### src/rtl/adder_pkg.sv
// Shared definitions for the pipelined ripple-carry adder.
//   DEF_WIDTH  : default operand/result width
//   DEF_STAGES : default number of pipeline stages (one slice per stage)
// Optional build macro ADDER_SUB_EN adds a subtract mode to pipelined_adder.
package adder_pkg;

    localparam int DEF_WIDTH  = 32;
    localparam int DEF_STAGES = 4;

    // Bit offset of slice k inside a WIDTH-bit word.
    function automatic int slice_lo(input int k, input int slice_w);
        return k * slice_w;
    endfunction

endpackage

### src/rtl/adder_slice.sv
// Combinational W-bit ripple-carry slice.
//   a_i, b_i : slice operands
//   c_i      : carry into bit 0 of the slice
//   s_o      : slice sum
//   c_o      : carry out of the slice MSB
//   c_msb_o  : carry into the slice MSB (used for signed overflow on the top slice)
module adder_slice
    import adder_pkg::*;
#(
    parameter int W = DEF_WIDTH / DEF_STAGES
) (
    input  logic [W-1:0] a_i,
    input  logic [W-1:0] b_i,
    input  logic         c_i,
    output logic [W-1:0] s_o,
    output logic         c_o,
    output logic         c_msb_o
);

    always_comb begin : ripple
        logic c;
        c       = c_i;
        s_o     = '0;
        c_msb_o = 1'b0;
        for (int i = 0; i < W; i++) begin
            s_o[i] = a_i[i] ^ b_i[i] ^ c;
            if (i == W - 1) c_msb_o = c;
            c = (a_i[i] & b_i[i]) | (c & (a_i[i] ^ b_i[i]));
        end
        c_o = c;
    end

endmodule

### src/rtl/pipelined_adder.sv
// Pipelined ripple-carry adder: WIDTH-bit A + B + carry_i over STAGES
// register stages, one SLICE_W = WIDTH/STAGES slice per stage, with a
// valid/ready handshake and a single global advance enable.
//   clk_i, rst_i      : clock, synchronous active-high reset
//   valid_i / ready_o : input handshake (ready_o = advance enable)
//   a_i, b_i, carry_i : operands and carry-in
//   sub_i             : subtract mode (only when ADDER_SUB_EN is defined)
//   valid_o / ready_i : output handshake
//   sum_o, carry_o    : result and carry out of the MSB
//   ovf_o             : two's-complement signed overflow
// Build macro ADDER_SUB_EN: adds sub_i; A - B - carry_i (carry_i is borrow-in,
// carry_o is NOT-borrow). Without it, add only and no inversion logic exists.
module pipelined_adder
    import adder_pkg::*;
#(
    parameter int WIDTH  = DEF_WIDTH,
    parameter int STAGES = DEF_STAGES
) (
    input  logic             clk_i,
    input  logic             rst_i,
    input  logic             valid_i,
    output logic             ready_o,
    input  logic [WIDTH-1:0] a_i,
    input  logic [WIDTH-1:0] b_i,
    input  logic             carry_i,
`ifdef ADDER_SUB_EN
    input  logic             sub_i,
`endif
    output logic             valid_o,
    input  logic             ready_i,
    output logic [WIDTH-1:0] sum_o,
    output logic             carry_o,
    output logic             ovf_o
);

    localparam int SLICE_W = WIDTH / STAGES;

    generate
        if (STAGES < 1 || (WIDTH % STAGES) != 0) begin : g_bad_cfg
            $error("pipelined_adder: WIDTH must be a positive multiple of STAGES");
        end
    endgenerate

    // Per-stage register: sum holds the finished lower slices, a/b carry the
    // operands forward so later stages can pick up their upper slices.
    typedef struct packed {
        logic             valid;
        logic             carry;  // carry out of this stage's slice
        logic             c_msb;  // carry into this stage's slice MSB
        logic             sub;
        logic [WIDTH-1:0] sum;
        logic [WIDTH-1:0] a;
        logic [WIDTH-1:0] b;
    } stage_t;

    stage_t [STAGES-1:0] st_q, st_d;
    stage_t              in_st;
    stage_t [STAGES:0]   chain;   // chain[k] feeds stage k

    logic [STAGES-1:0][SLICE_W-1:0] sl_sum;
    logic [STAGES-1:0]              sl_co, sl_cm;
    logic                           adv;

    assign adv     = ready_i | ~valid_o;
    assign ready_o = adv;

    // Subtraction is folded in once at the input: B is inverted for all
    // slices and the carry-in is inverted, so the stages only ever add.
    always_comb begin
        in_st       = '0;
        in_st.valid = valid_i;
        in_st.a     = a_i;
`ifdef ADDER_SUB_EN
        in_st.sub   = sub_i;
        in_st.b     = sub_i ? ~b_i : b_i;
        in_st.carry = carry_i ^ sub_i;
`else
        in_st.b     = b_i;
        in_st.carry = carry_i;
`endif
    end

    assign chain[0]        = in_st;
    assign chain[STAGES:1] = st_q;

    generate
        for (genvar k = 0; k < STAGES; k++) begin : g_stage
            adder_slice #(.W(SLICE_W)) u_slice (
                .a_i     (chain[k].a[slice_lo(k, SLICE_W) +: SLICE_W]),
                .b_i     (chain[k].b[slice_lo(k, SLICE_W) +: SLICE_W]),
                .c_i     (chain[k].carry),
                .s_o     (sl_sum[k]),
                .c_o     (sl_co[k]),
                .c_msb_o (sl_cm[k])
            );
        end
    endgenerate

    always_comb begin
        st_d = st_q;
        for (int k = 0; k < STAGES; k++) begin
            st_d[k]                             = chain[k];
            st_d[k].sum[k*SLICE_W +: SLICE_W]   = sl_sum[k];
            st_d[k].carry                       = sl_co[k];
            st_d[k].c_msb                       = sl_cm[k];
        end
    end

    always_ff @(posedge clk_i) begin
        if (rst_i) begin
            st_q <= '0;
        end else if (adv) begin
            st_q <= st_d;
        end
    end

    assign valid_o = st_q[STAGES-1].valid;
    assign sum_o   = st_q[STAGES-1].sum;
    assign carry_o = st_q[STAGES-1].carry;
    assign ovf_o   = st_q[STAGES-1].carry ^ st_q[STAGES-1].c_msb;

    // Operands and mode are fully consumed by the last stage.
    logic unused_tail;
    assign unused_tail = ^{st_q[STAGES-1].a, st_q[STAGES-1].b, st_q[STAGES-1].sub};

endmodule

### config.mk
export PLATFORM = asap7
export DESIGN_NAME = pipelined_adder
export DESIGN_NICKNAME = d
export VERILOG_FILES = /design/src/rtl/adder_pkg.sv /design/src/rtl/adder_slice.sv /design/src/rtl/pipelined_adder.sv
export SDC_FILE = /design/constraint.sdc
export NUM_CORES = 1
export LEC_CHECK = 0
export BUFFER_PORTS_ARGS = -buffer_cell BUFx2_ASAP7_75t_R
export CAP_MARGIN = 0
export CORE_ASPECT_RATIO = 1.5
export CORE_MARGIN = 1
export CORE_UTILIZATION = 54
export CORNER = TC
export DETAILED_ROUTE_END_ITERATION = 6
export PLACE_DENSITY = 0.79
export SLEW_MARGIN = 20
export SYNTH_ARGS = -nofsm -noshare
export SYNTH_HDL_FRONTEND = slang
export SYNTH_HIERARCHICAL = 1
export SYNTH_MINIMUM_KEEP_SIZE = 0
export SYNTH_SLANG_ARGS = --single-unit
### constraint.sdc
# times in ps, capacitances in fF
create_clock -name clk_i -period 460 [get_ports clk_i]
set_input_delay 46 -clock clk_i [delete_from_list [all_inputs] [get_ports clk_i]]
set_output_delay 46 -clock clk_i [all_outputs]
set_load 2 [all_outputs]
==> results of run 1 <==
==> cell type report <==
type	instances	area, um^2	share of cell area
flip-flops and latches	185	53.98	0.3597
inverters	150	8.471	0.05645
multi-input cells	489	61.69	0.4111
clock inverters	5	0.3937	0.002623
clock buffers	25	4.578	0.03051
well taps	142	4.141	0.02759
repair buffers	217	16.83	0.1121
==> cell families after synthesis <==
kind of cell	count (synthesis)	share of synthesized area
flip-flops	185	0.4039
buffers and inverters	273	0.1343
adder cells (fa/ha/maj)	32	0.04890
AO/OA/AOI/OAI	369	0.3543
AND/OR/NAND/NOR	87	0.05742
XOR/XNOR	1	0.001201
==> flip-flops by register name, indices dropped and copies added, names as in the netlist <==
| name | count |
|---|---|
| sum_o | 32 |
| chain | 151 |
| valid_o | 1 |
| carry_o | 1 |
==> worst paths after layout <==
kind	startpoint	to	slack (ps)	cells after the start
setup reg to reg	chain[356]$_SDFFE_PP0P_	sum_o[31]$_SDFFE_PP0P_	-37	19
hold reg to reg	chain[399]$_SDFFE_PP0P_	valid_o$_SDFFE_PP0P_	54	1
setup / recovery	chain[356]$_SDFFE_PP0P_	sum_o[31]$_SDFFE_PP0P_	-37	19
hold / removal	b_i[15]	chain[115]$_SDFFE_PP0P_	9	5
==> cells in the final DEF, fill, tap and decap left out <==
cell and count:
DFFHQNx3 1, OR3x1 86, NOR2x2 1, INVx2 3, BUFx2 203, BUFx24 1, FAx1 32, INVx3 68
OA21x2 98, BUFx4f 3, BUFx3 7, AOI21x1 87, DFFHQNx1 184, BUFx4 1, INVx1 83, BUFx8 2
OAI21x1 86, AOI211x1 98, XOR2x2 1, BUFx6f 6, INVx5 1, BUFx10 19
==> where the power goes <==
| part | internal (mW) | switching (mW) |
|---|---|---|
| logic | 0.0834 | 0.102 |
| registers | 0.516 | 0.0195 |
| clock network | 0.205 | 0.167 |
| total | 0.805 | 0.289 |
==> metal layers <==
layer,global-route usage,vias up,share of wire
M1,-,3296,-
M2,0.1913,4406,0.39
M3,0.1748,241,0.53
M4,0.02363,73,0.047
M5,0.02745,0,0.034
M6,0,0,0
M7,0,-,0
==> timing repair <==
item                                   4_1_cts  5_1_grt
resized for setup                            2        1
endpoints found under the hold margin       49        0
setup buffers                                0        1
setup endpoints to repair                    4        9
pin swaps                                    1        2
hold buffers                                98        0
==> stage by stage <==
step | instance area [um^2] | power [mW] | setup TNS, ps
6_report | 150.1 | 1.093 | -106.4
3_3_place_gp | 137.8 | 0.7219 | -91.63
4_1_cts | 150.0 | 1.099 | -108.4
2_1_floorplan | 133.6 | 0.7006 | -56.00
5_1_grt | 150.1 | 1.123 | -232.5
3_5_place_dp | 137.8 | 0.7230 | -122.2
==> worst register-to-register path, stage by stage (launching register included) <==
cell and delay, ps:
DFFHQNx1 57, INVx1 17, FAx1 33, INVx3 12
FAx1 30, INVx3 12, FAx1 30, INVx3 12
FAx1 31, INVx3 13, FAx1 30, INVx3 12
FAx1 30, INVx3 12, FAx1 30, INVx3 14
FAx1 61, INVx3 15, OAI21x1 13, AOI21x1 15
==> flow_results.org, run 1 <==
** Outcome
- Status :: finished with violations
- The final reports fail on setup timing.

** Synthesis
- Post-synth cell types :: 15
- The share of synthesized area in the top cell type comes to 0.4039.
- Summing every instance area after synthesis gives 133.6 um^2.
- Largest area contributor in the synthesized netlist :: DFFHQNx1
- Most frequent cell after synthesis :: DFFHQNx1
- A synthesized cell averages approximately 0.14 um^2.
- Sorting the synthesized cells by area gives the leading types as DFFHQNx1, AOI211x1, AOI21x1, OAI21x1, OA21x2.
- After synthesis, the most frequently instantiated cells are DFFHQNx1, BUFx2, AOI211x1, OA21x2, AOI21x1.
- Of all flip-flops after synthesis, the portion carrying an async set or reset was 0.
- #FFs+latches synth :: between 150 and 200
- Sequential-to-total area share from yosys stat :: 0.4039
- Post-synthesis instance total :: about 950
- For this run, the leading register cell type out of synthesis is DFFHQNx1.
- The number of nets in the synthesized netlist is 1048.
- For this run, the number of Yosys warnings is 36.

** Timing
- Endpoints failing hold :: 0
- Pins Over Slew Limit :: 0
- Setup repair after global routing could not meet its margin everywhere.
- Final worst path period need :: about 500 ps
- Fraction of the cycle the final worst path needs :: 1.080
- Setup ws final :: -36.98 ps
- Final-layout worst hold slack :: between 8 and 9 ps
- Static timing analysis puts the maximum clock frequency at between 2000 and 2500 MHz.
- On the final layout, the worst clock skew is around 8.2 ps.
- Transition time at the pin with the least slew margin :: between 200 and 250 ps
- Relative max-transition margin :: 0.3025
- Setup violations remaining at the end of the flow were counted as 3.

** Place
- Setup Slack @ Placement :: -37.25 ps
- The congestion estimate from routability-driven global placement came to 0.5389.
- Placed Cells incl. Taps :: around 1100
- Summed over all nets, the half-perimeter wirelength after detailed placement is approximately 1300 um.
- Count of input and output buffers :: 104

** Floorplanning
- Pin placement for this block handled approximately 110 I/O pins.
- From left edge to right edge, the die measures 14.84 um.
- DIE HEIGHT :: between 20 and 25 um
- The region available for standard cell placement spans approximately 250 um^2.
- After floorplanning, the core was divided into 71 placement rows.
- The die covers approximately 320 um^2.
- Starting density of the core :: 0.5444

** Drt
- Dividing the detail-routed wire length by the instance count gives ~1.8 um.
- Post-detailed-route count of antenna-violating nets :: 0
- Via count :: 8016
- Detailed-routing wirelength on M2 :: between 800 and 900 um
- # DRC :: 0
- Amount of wire on M3 after detailed routing :: between 1000 and 1500 um
- In this run, the number of DRC markers left after iteration 0 of detailed routing was 302.
- Post-Route WL :: approximately 2100 um
- Vias per std cell :: 6.608
- Wire segments on M4 add up to about 100 um in the final route.
- Drt first pass iters :: 4

** Pwr
- Dividing total power by cell area gives a power density of 7286 nW/um^2.
- The analysis attributes to cell leakage a power of 120.8 nW.
- IR analysis of the VDD net gives a maximum drop of between 2 and 3 mV.

** Clocking
- Clock-pin transition on the worst setup and hold timing paths :: roughly 18 ps
- Maximum clock path buffer count :: 2
- TritonCTS built the clock tree.
- Skew-Pair Late Insertion Delay :: 88 ps
- Clock sink count :: between 150 and 200
- In this run, CTS created clock tree buffers numbering 17.
- Max H-tree Level :: 4
- In this run the clock root is driven by a BUFx4.

** Min path
- Type of the most critical hold path :: primary input to flop

** GRT
- Number of global-route vias before repair :: roughly 7800
- Total track usage :: 0.08561
- For this run the aggregate overflow at the end of global routing stands at 0.
- Entering global routing, the biggest net connects around 130 pins.
- The first global-routing pass estimated 3652 um of wire.

** Setup path
- At the worst endpoint, the required time is 528 ps.
- Maximum fanout along the worst path :: 2
- At the worst endpoint, the arrival time is ~570 ps.
- The setup path with the least slack is of type flop to flop.
- Worst Setup Start Kind :: flop
- Delay of the slowest critical-path stage :: around 61 ps
- On the critical path the largest part of the delay comes from adder cells.
- The critical path contains buffers and inverters numbering 9 combined.
- CP Capture Type :: flop
- Library cell contributing the largest single delay on the critical path :: FAx1
- The critical path goes through INVx1, FAx1, INVx3, FAx1, INVx3, FAx1, INVx3, FAx1, INVx3, FAx1, INVx3, FAx1, INVx3, FAx1, INVx3, FAx1, INVx3, OAI21x1, AOI21x1.

** Cells and area
- Filler Cells Inserted :: 1178
- For this run, the share of the core covered by cells in the final layout is 0.6117.
- Total number of nets in the final design :: approximately 1200
- Compared with the post-synthesis result, the final layout area differs by 12.36%.
- Antenna cell count :: 0
- Of the cells placed in the final design, the portion with a size suffix greater than 1 is 0.3875.
- The finished layout holds 1213 standard cells, fillers aside.

** Run
- Count of max-cap constraint violations :: 0
(Power assumes the default switching activity.)
==> run 2, diff against run 1 <==
CORE_UTILIZATION = 55   (was 54)
CTS_BUF_LIST = BUFx4_ASAP7_75t_R BUFx8_ASAP7_75t_R   (was not set)
PLACE_DENSITY = 0.8   (was 0.79)
==> flow_results.org, run 2 (synthesis results as in run 1) <==
** Outcome
- Status :: finished with violations
- The checks that failed: setup timing.

** Setup path
- CP Capture Type :: flop
- The worst register-to-register path has a depth of 19.
- Worst Setup Start Kind :: flop
- The critical path in this run is classified as flop to flop.
- Of all nets on the critical path, the largest fanout is 2.
- For the worst setup path, the data required time is about 520 ps.
- Worst endpoint data arrival time :: 561 ps

** Cells and area
- Share of cells above drive strength 1 :: 0.3909
- In the layout the commonest cells are BUFx2, DFFHQNx1, OA21x2, AOI211x1, AOI21x1.
- Relative to the synthesized area, the layout overhead comes to 12.39%.
- Total number of nets in the final design :: ~1200
- Antenna cell count :: 0
- Leaving out fill and tap cells, the most frequent cell in the layout is BUFx2.
- The register with the most flip-flops in the layout has approximately 150 of them.

** Timing
- The number of pins exceeding their max-slew limit in the final report was 0.
- Maximum clock skew at final layout :: about 5.3 ps
- Dividing the final minimum period by the clock period gives 1.079.
- Hold is met by 6.690 ps.
- Based on the critical path, the design can be clocked at up to 2014 MHz.
- Sum of negative setup slack :: -103.5 ps
- In this run the tightest slew margin relative to its limit is 0.06518.
- Setup repair after global routing missed its margin :: yes
- The count of final hold-check violations is 0.
- Setup ws final :: -36.48 ps
- Transition time at the pin with the least slew margin :: 299.1 ps
- Final worst path period need :: between 400 and 500 ps
- Setup violations remaining at the end of the flow were counted as 3.

** Pwr
- The analysis attributes to cell leakage a power of roughly 120 nW.
- Portion of total power attributed to sequential cells :: 0.512
- Total power per unit cell area :: 6928 nW/um^2
- The share of total power dissipated in combinational logic is 0.181.
- Peak ir drop on the vdd network :: 2.502 mV
- Fraction of power spent switching nets :: 0.2878
- Portion of total power attributed to the clock network :: 0.307
- Total power for the finished layout comes to 1.040 mW.
- Internal Power :: roughly 740 uW
- The analysis attributes to net switching a power of 299.3 uW.

** Clocking
- After clock tree synthesis, the clock-pin slew on the worst setup and hold paths is around 21 ps.
- In this run the number of H-tree levels came out at 4.
- TritonCTS built the clock tree.
- The clock net in this run drives a total of 185 sinks.
- No sink is reached through more buffers than the 2 on the longest clock path.
- Total CTS buffers :: 17
- Cell chosen for the clock root :: BUFx4
- Skew-Pair Late Insertion Delay :: 81 ps

** Floorplanning
- DIE HEIGHT :: around 21 um
- Floorplan die width :: roughly 15 um
- I/O pin count :: 105
- Total core area :: between 200 and 250 um^2
- Starting density of the core :: 0.5569
- Row cnt :: 70
- The die covers roughly 310 um^2.

** GRT
- Entering global routing, the biggest net connects 172 pins.
- Total overflow reported by the global router :: 0
- The first global-routing pass estimated 3584 um of wire.
- The via count of the first global-routing pass came to just under 8000.
- Total track usage :: 0.08766

** Min path
- Number of instances on the worst hold path :: 2
- The min-delay analysis places its worst path in the category primary input to flop.

** Drt
- Post-detailed-route count of antenna-violating nets :: 0
- Vias per std cell :: ~6.6
- For this block, the via count after detailed routing is ~8000.
- Post-Route WL :: 2119 um
- In this run, the number of DRC markers left after iteration 0 of detailed routing was 321.
- Before antenna repair, the detailed router went through 4 iterations.
- For this run, design rule violations remaining after detail routing come to 0.
- After detailed routing, the average wire length per cell comes to 1.741 um.

** Run
- Count of max-cap constraint violations :: 0

** Place
- In this run the tool buffered the top-level ports with 104 buffer cells.
- Prior to clock tree synthesis, the placed netlist has a worst setup slack of -37.57 ps.
- At the end of routability-driven placement, the weighted congestion stood at about 0.53.
- Detailed placement finished with a half-perimeter wire length of roughly 1300 um.
run 2: cell types whose count changed in the layout (fill, tap and decap cells not counted), sizes merged:
cell / change
BUF: -2
CKINVDC: +1
INV: +7
run 2: final timing paths:
kind,startpoint,endpoint,slack [ps]
setup / recovery,chain[248]$_SDFFE_PP0P_,chain[387]$_SDFFE_PP0P_,-36
hold / removal,rst_i,sum_o[2]$_SDFFE_PP0P_,7
hold reg to reg,chain[399]$_SDFFE_PP0P_,valid_o$_SDFFE_PP0P_,53
setup reg to reg,chain[248]$_SDFFE_PP0P_,chain[387]$_SDFFE_PP0P_,-36
run 2: power by group through the flow:
stage / combinational (mW) / sequential, mW / clock [mW]
after CTS: 0.189 / 0.532 / 0.323
after global routing: 0.199 / 0.533 / 0.337
after floorplan: 0.154 / 0.547 / 0
after global placement: 0.173 / 0.550 / 0
after detailed placement: 0.174 / 0.550 / 0
final: 0.188 / 0.532 / 0.320
run 2: per-stage QoR:
step / std cells / util / instance area (um^2)
floorplan: 947 / - / 133.6
global placement: 1085 / 0.5748 / 137.9
detailed placement: 1085 / 0.5748 / 137.9
CTS: 1215 / 0.6237 / 149.6
global route: 1217 / 0.6259 / 150.1
finish: 1217 / 0.6259 / 150.1
run 2: per-layer routing:
| layer | wire (um) | share of wire | track usage |
|---|---|---|---|
| M7 | 0 | 0 | 0 |
| M4 | 125 | 0.059 | 0.02577 |
| M5 | 72 | 0.034 | 0.02929 |
| M3 | 1136 | 0.54 | 0.1798 |
| M6 | 0 | 0 | 0 |
| M2 | 785 | 0.37 | 0.1933 |
run 2: cell type report:
type / instances / area, um^2
fillers: 1155 / 89.73
clock buffers: 18 / 3.076
clock inverters: 13 / 1.385
multi-input cells: 489 / 61.69
flip-flops and latches: 185 / 53.98
well taps: 140 / 4.082
inverters: 150 / 8.471
repair buffers: 222 / 17.44
run 2: critical path: stages, from the launching register on:
cell and delay (ps):
DFFHQNx1 59, INVx1 17, FAx1 32, INVx3 12
FAx1 32, INVx3 12, FAx1 30, INVx3 12
FAx1 30, INVx3 12, FAx1 30, INVx3 12
FAx1 30, INVx3 12, FAx1 30, INVx3 12
FAx1 60, INVx3 14, OAI21x1 13, AOI21x1 16
run 2: what timing repair did:
item / in CTS / in global routing
hold endpoints to repair: 49 / 0
hold buffers: 98 / 0
endpoints found under the setup margin: 4 / 9
setup buffers: 1 / 1
pin swaps: 1 / 2
resized for setup: 3 / 0
==> run 3, diff against run 2 <==
CELL_PAD_IN_SITES_DETAIL_PLACEMENT = 1   (was not set)
CELL_PAD_IN_SITES_GLOBAL_PLACEMENT = 1   (was not set)
CORE_UTILIZATION = 44   (was 55)
PLACE_DENSITY = not set   (was 0.8)
PLACE_DENSITY_LB_ADDON = 0.1   (was not set)
SETUP_SLACK_MARGIN = 15.0   (was not set)
==> flow_results.org, run 3 (synthesis results as in run 1) <==
** Outcome
- Status :: finished with violations
- The checks that failed: slew limit, setup timing.

** Clocking
- The longest clock path from root to sink contains 2 buffers.
- Clock-pin slew was measured on the worst setup and hold paths at approximately 18 ps.
- Cell chosen for the clock root :: BUFx4
- The clock reaches the later pin of the worst-skew pair after slightly above 80 ps.
- Max H-tree Level :: 4
- Clock sink count :: 185
- TritonCTS clock tree :: built
- Total CTS buffers :: 17

** Cells and area
- Synthesis-to-layout area growth :: 13.13%
- Commonest non-fill, non-tap cell in the layout :: BUFx2
- The number of antenna diodes in the final layout is 0.
- After filler insertion, the fill cell instance count of the layout stands at 1922.
- After the last flow step, the layout net total stands at ~1200.
- In the layout the commonest cells are BUFx2, DFFHQNx1, OA21x2, AOI211x1, AOI21x1.
- Final Core Density :: 0.5071
- Once layout is complete, the cells apart from fillers number ~1200.
- Max reg flops :: between 150 and 200
- In the final layout, the share of cells above drive strength 1 is 0.3924.
- Summing all non-filler instances in the final layout gives an area of 151.1 um^2.

** Timing
- Final-layout worst hold slack :: 7.130 ps
- Setup violations remaining at the end of the flow were counted as 3.
- Maximum clock skew at final layout :: approximately 5.5 ps
- The number of pins exceeding their max-slew limit in the final report was 80.
- F_max :: 2004 MHz
- Setup total negative slack on the finished layout was measured at -103.6 ps.
- Relative max-transition margin :: -0.5555
- After layout, the worst setup slack is -39.08 ps.
- Final worst path period need :: between 400 and 500 ps
- For the pin with the worst max-slew slack, the measured transition is about 500 ps.
- Of the available clock period, the critical path in the final layout requires 1.085.
- Endpoints failing hold :: 0
- Setup repair after global routing could not meet its margin everywhere.

** Floorplanning
- Row cnt :: 78
- For this configuration, the core starts out at a cell density of 0.4483.
- I/O pin count :: 105
- The core region is roughly 300 um^2.
- Measured along the x axis, the die boundary spans ~16 um.
- Die Outline Area :: 378.7 um^2
- DIE HEIGHT :: 23.34 um

** Setup path
- Maximum fanout along the worst path :: 2
- In this run the number of cells on the critical path is 19.
- Critical path startpoint :: chain[356]$_SDFFE_PP0P_
- Delay of the slowest critical-path stage :: around 60 ps
- List of cells traversed by the critical path :: INVx1, FAx1, INVx3, FAx1, INVx3, FAx1, INVx3, FAx1, INVx3, FAx1, INVx3, FAx1, INVx3, FAx1, INVx3, FAx1, INVx3, OAI21x1, AOI21x1
- Worst endpoint data arrival time :: between 500 and 600 ps
- Worst Setup Start Kind :: flop
- Required time at the worst-slack endpoint :: between 500 and 600 ps
- Number of buffers and inverters on the critical path :: 9
- Number of cell instances on the worst register-to-register path :: 19
- In this run the critical register-to-register path is captured at sum_o[31]$_SDFFE_PP0P_.
- Critical path endpoint :: sum_o[31]$_SDFFE_PP0P_
- STA classifies the critical path endpoint as a flop.
- Library cell contributing the largest single delay on the critical path :: FAx1
- Setup slack on the worst reg-to-reg path comes out at -39 ps.
- Reg2reg start :: chain[356]$_SDFFE_PP0P_
- In this design, the largest share of critical-path delay is due to adder cells.
- Critical path start-end classification :: flop to flop

** GRT
- The first global-routing pass estimated between 3000 and 4000 um of wire.
- The via count of the first global-routing pass was around 8100.
- Entering global routing, the biggest net connects 210 pins.
- Total overflow reported by the global router :: 0
- In the global route stage, overall resource usage came out at 0.07933.

** Drt
- Vias per std cell :: 6.459
- Avg WL per Cell :: ~1.9 um
- Post-detailed-route count of antenna-violating nets :: 0
- Wires add up to roughly 2300 um.
- # DRC :: 0
- Via count :: about 8000
- In this run, the number of DRC markers left after iteration 0 of detailed routing was between 200 and 250.
- The first TritonRoute pass finished after 4 iterations.

** Place
- GPL Wtd Cong :: 0.5329
- After legalization and detailed placement, the total HPWL measured roughly 1400 um.
- OpenSTA, run right after detailed placement, puts the worst setup slack at -29.84 ps.
- Including well taps, the total number of placed cells is ~1100.
- Cell area after placement :: between 100 and 150 um^2
- Count of input and output buffers :: around 100

** Pwr
- Overall Power :: between 1 and 1.5 mW
- The analysis attributes to cell leakage a power of between 100 and 150 nW.
- Power spread over the standard cell area amounts to ~7000 nW/um^2.
- Across the VDD grid, the largest voltage drop is 2.046 mV.

** Run
- Max-cap violations in this run came to 0.

** Min path
- The worst hold path belongs to the class primary input to flop.
-- run 3: cell types whose count changed in the layout (fill, tap and decap cells not counted), moves of 2 or more --
cell	before	now
BUFx4	1	9
BUFx8	19	22
INVx4	5	1
INVx5	2	0
INVx6	2	0
-- run 3: area by class of cell --
class	instances	area (um^2)	area share
multi-input combinational	489	61.69	0.4082
sequential	185	53.98	0.3572
timing repair buffer	222	17.79	0.1177
inverter	150	8.486	0.05616
tap	156	4.549	0.03010
clock buffer	29	4.418	0.02924
clock inverter	3	0.2041	0.001351
-- run 3: report_power, final --
part	internal, mW	leakage, nW	switching [mW]
Sequential	0.515	41.6	0.0186
Clock	0.182	6.05	0.159
Combinational	0.0878	74.4	0.104
-- run 3: worst min-delay path by stage --
stage / start / end / slack (ps) / depth (start not counted)
2_1_floorplan: b_i[8] / chain[108]$_SDFFE_PP0P_ / 49 / 2
6_report: rst_i / chain[368]$_SDFFE_PP0P_ / 7 / 2
3_3_place_gp: chain[399]$_SDFFE_PP0P_ / valid_o$_SDFFE_PP0P_ / 55 / 1
3_5_place_dp: chain[399]$_SDFFE_PP0P_ / valid_o$_SDFFE_PP0P_ / 56 / 1
5_1_grt: a_i[14] / chain[146]$_SDFFE_PP0P_ / 7 / 5
4_1_cts: b_i[25] / chain[125]$_SDFFE_PP0P_ / 9 / 5
-- run 3: metal layers --
layer	routed length, um	GRT usage
M2	953	0.1769
M3	1218	0.1623
M4	113	0.02574
M5	55	0.02172
M6	0	0
M7	0	0
-- run 3: repair_timing --
action | 4_1_cts | 5_1_grt
pin swaps | 3 | 1
resized for setup | 2 | 2
setup buffers | 2 | 2
endpoints found under the hold margin | 49 | 0
hold buffers | 98 | 0
endpoints found under the setup margin | 9 | 10
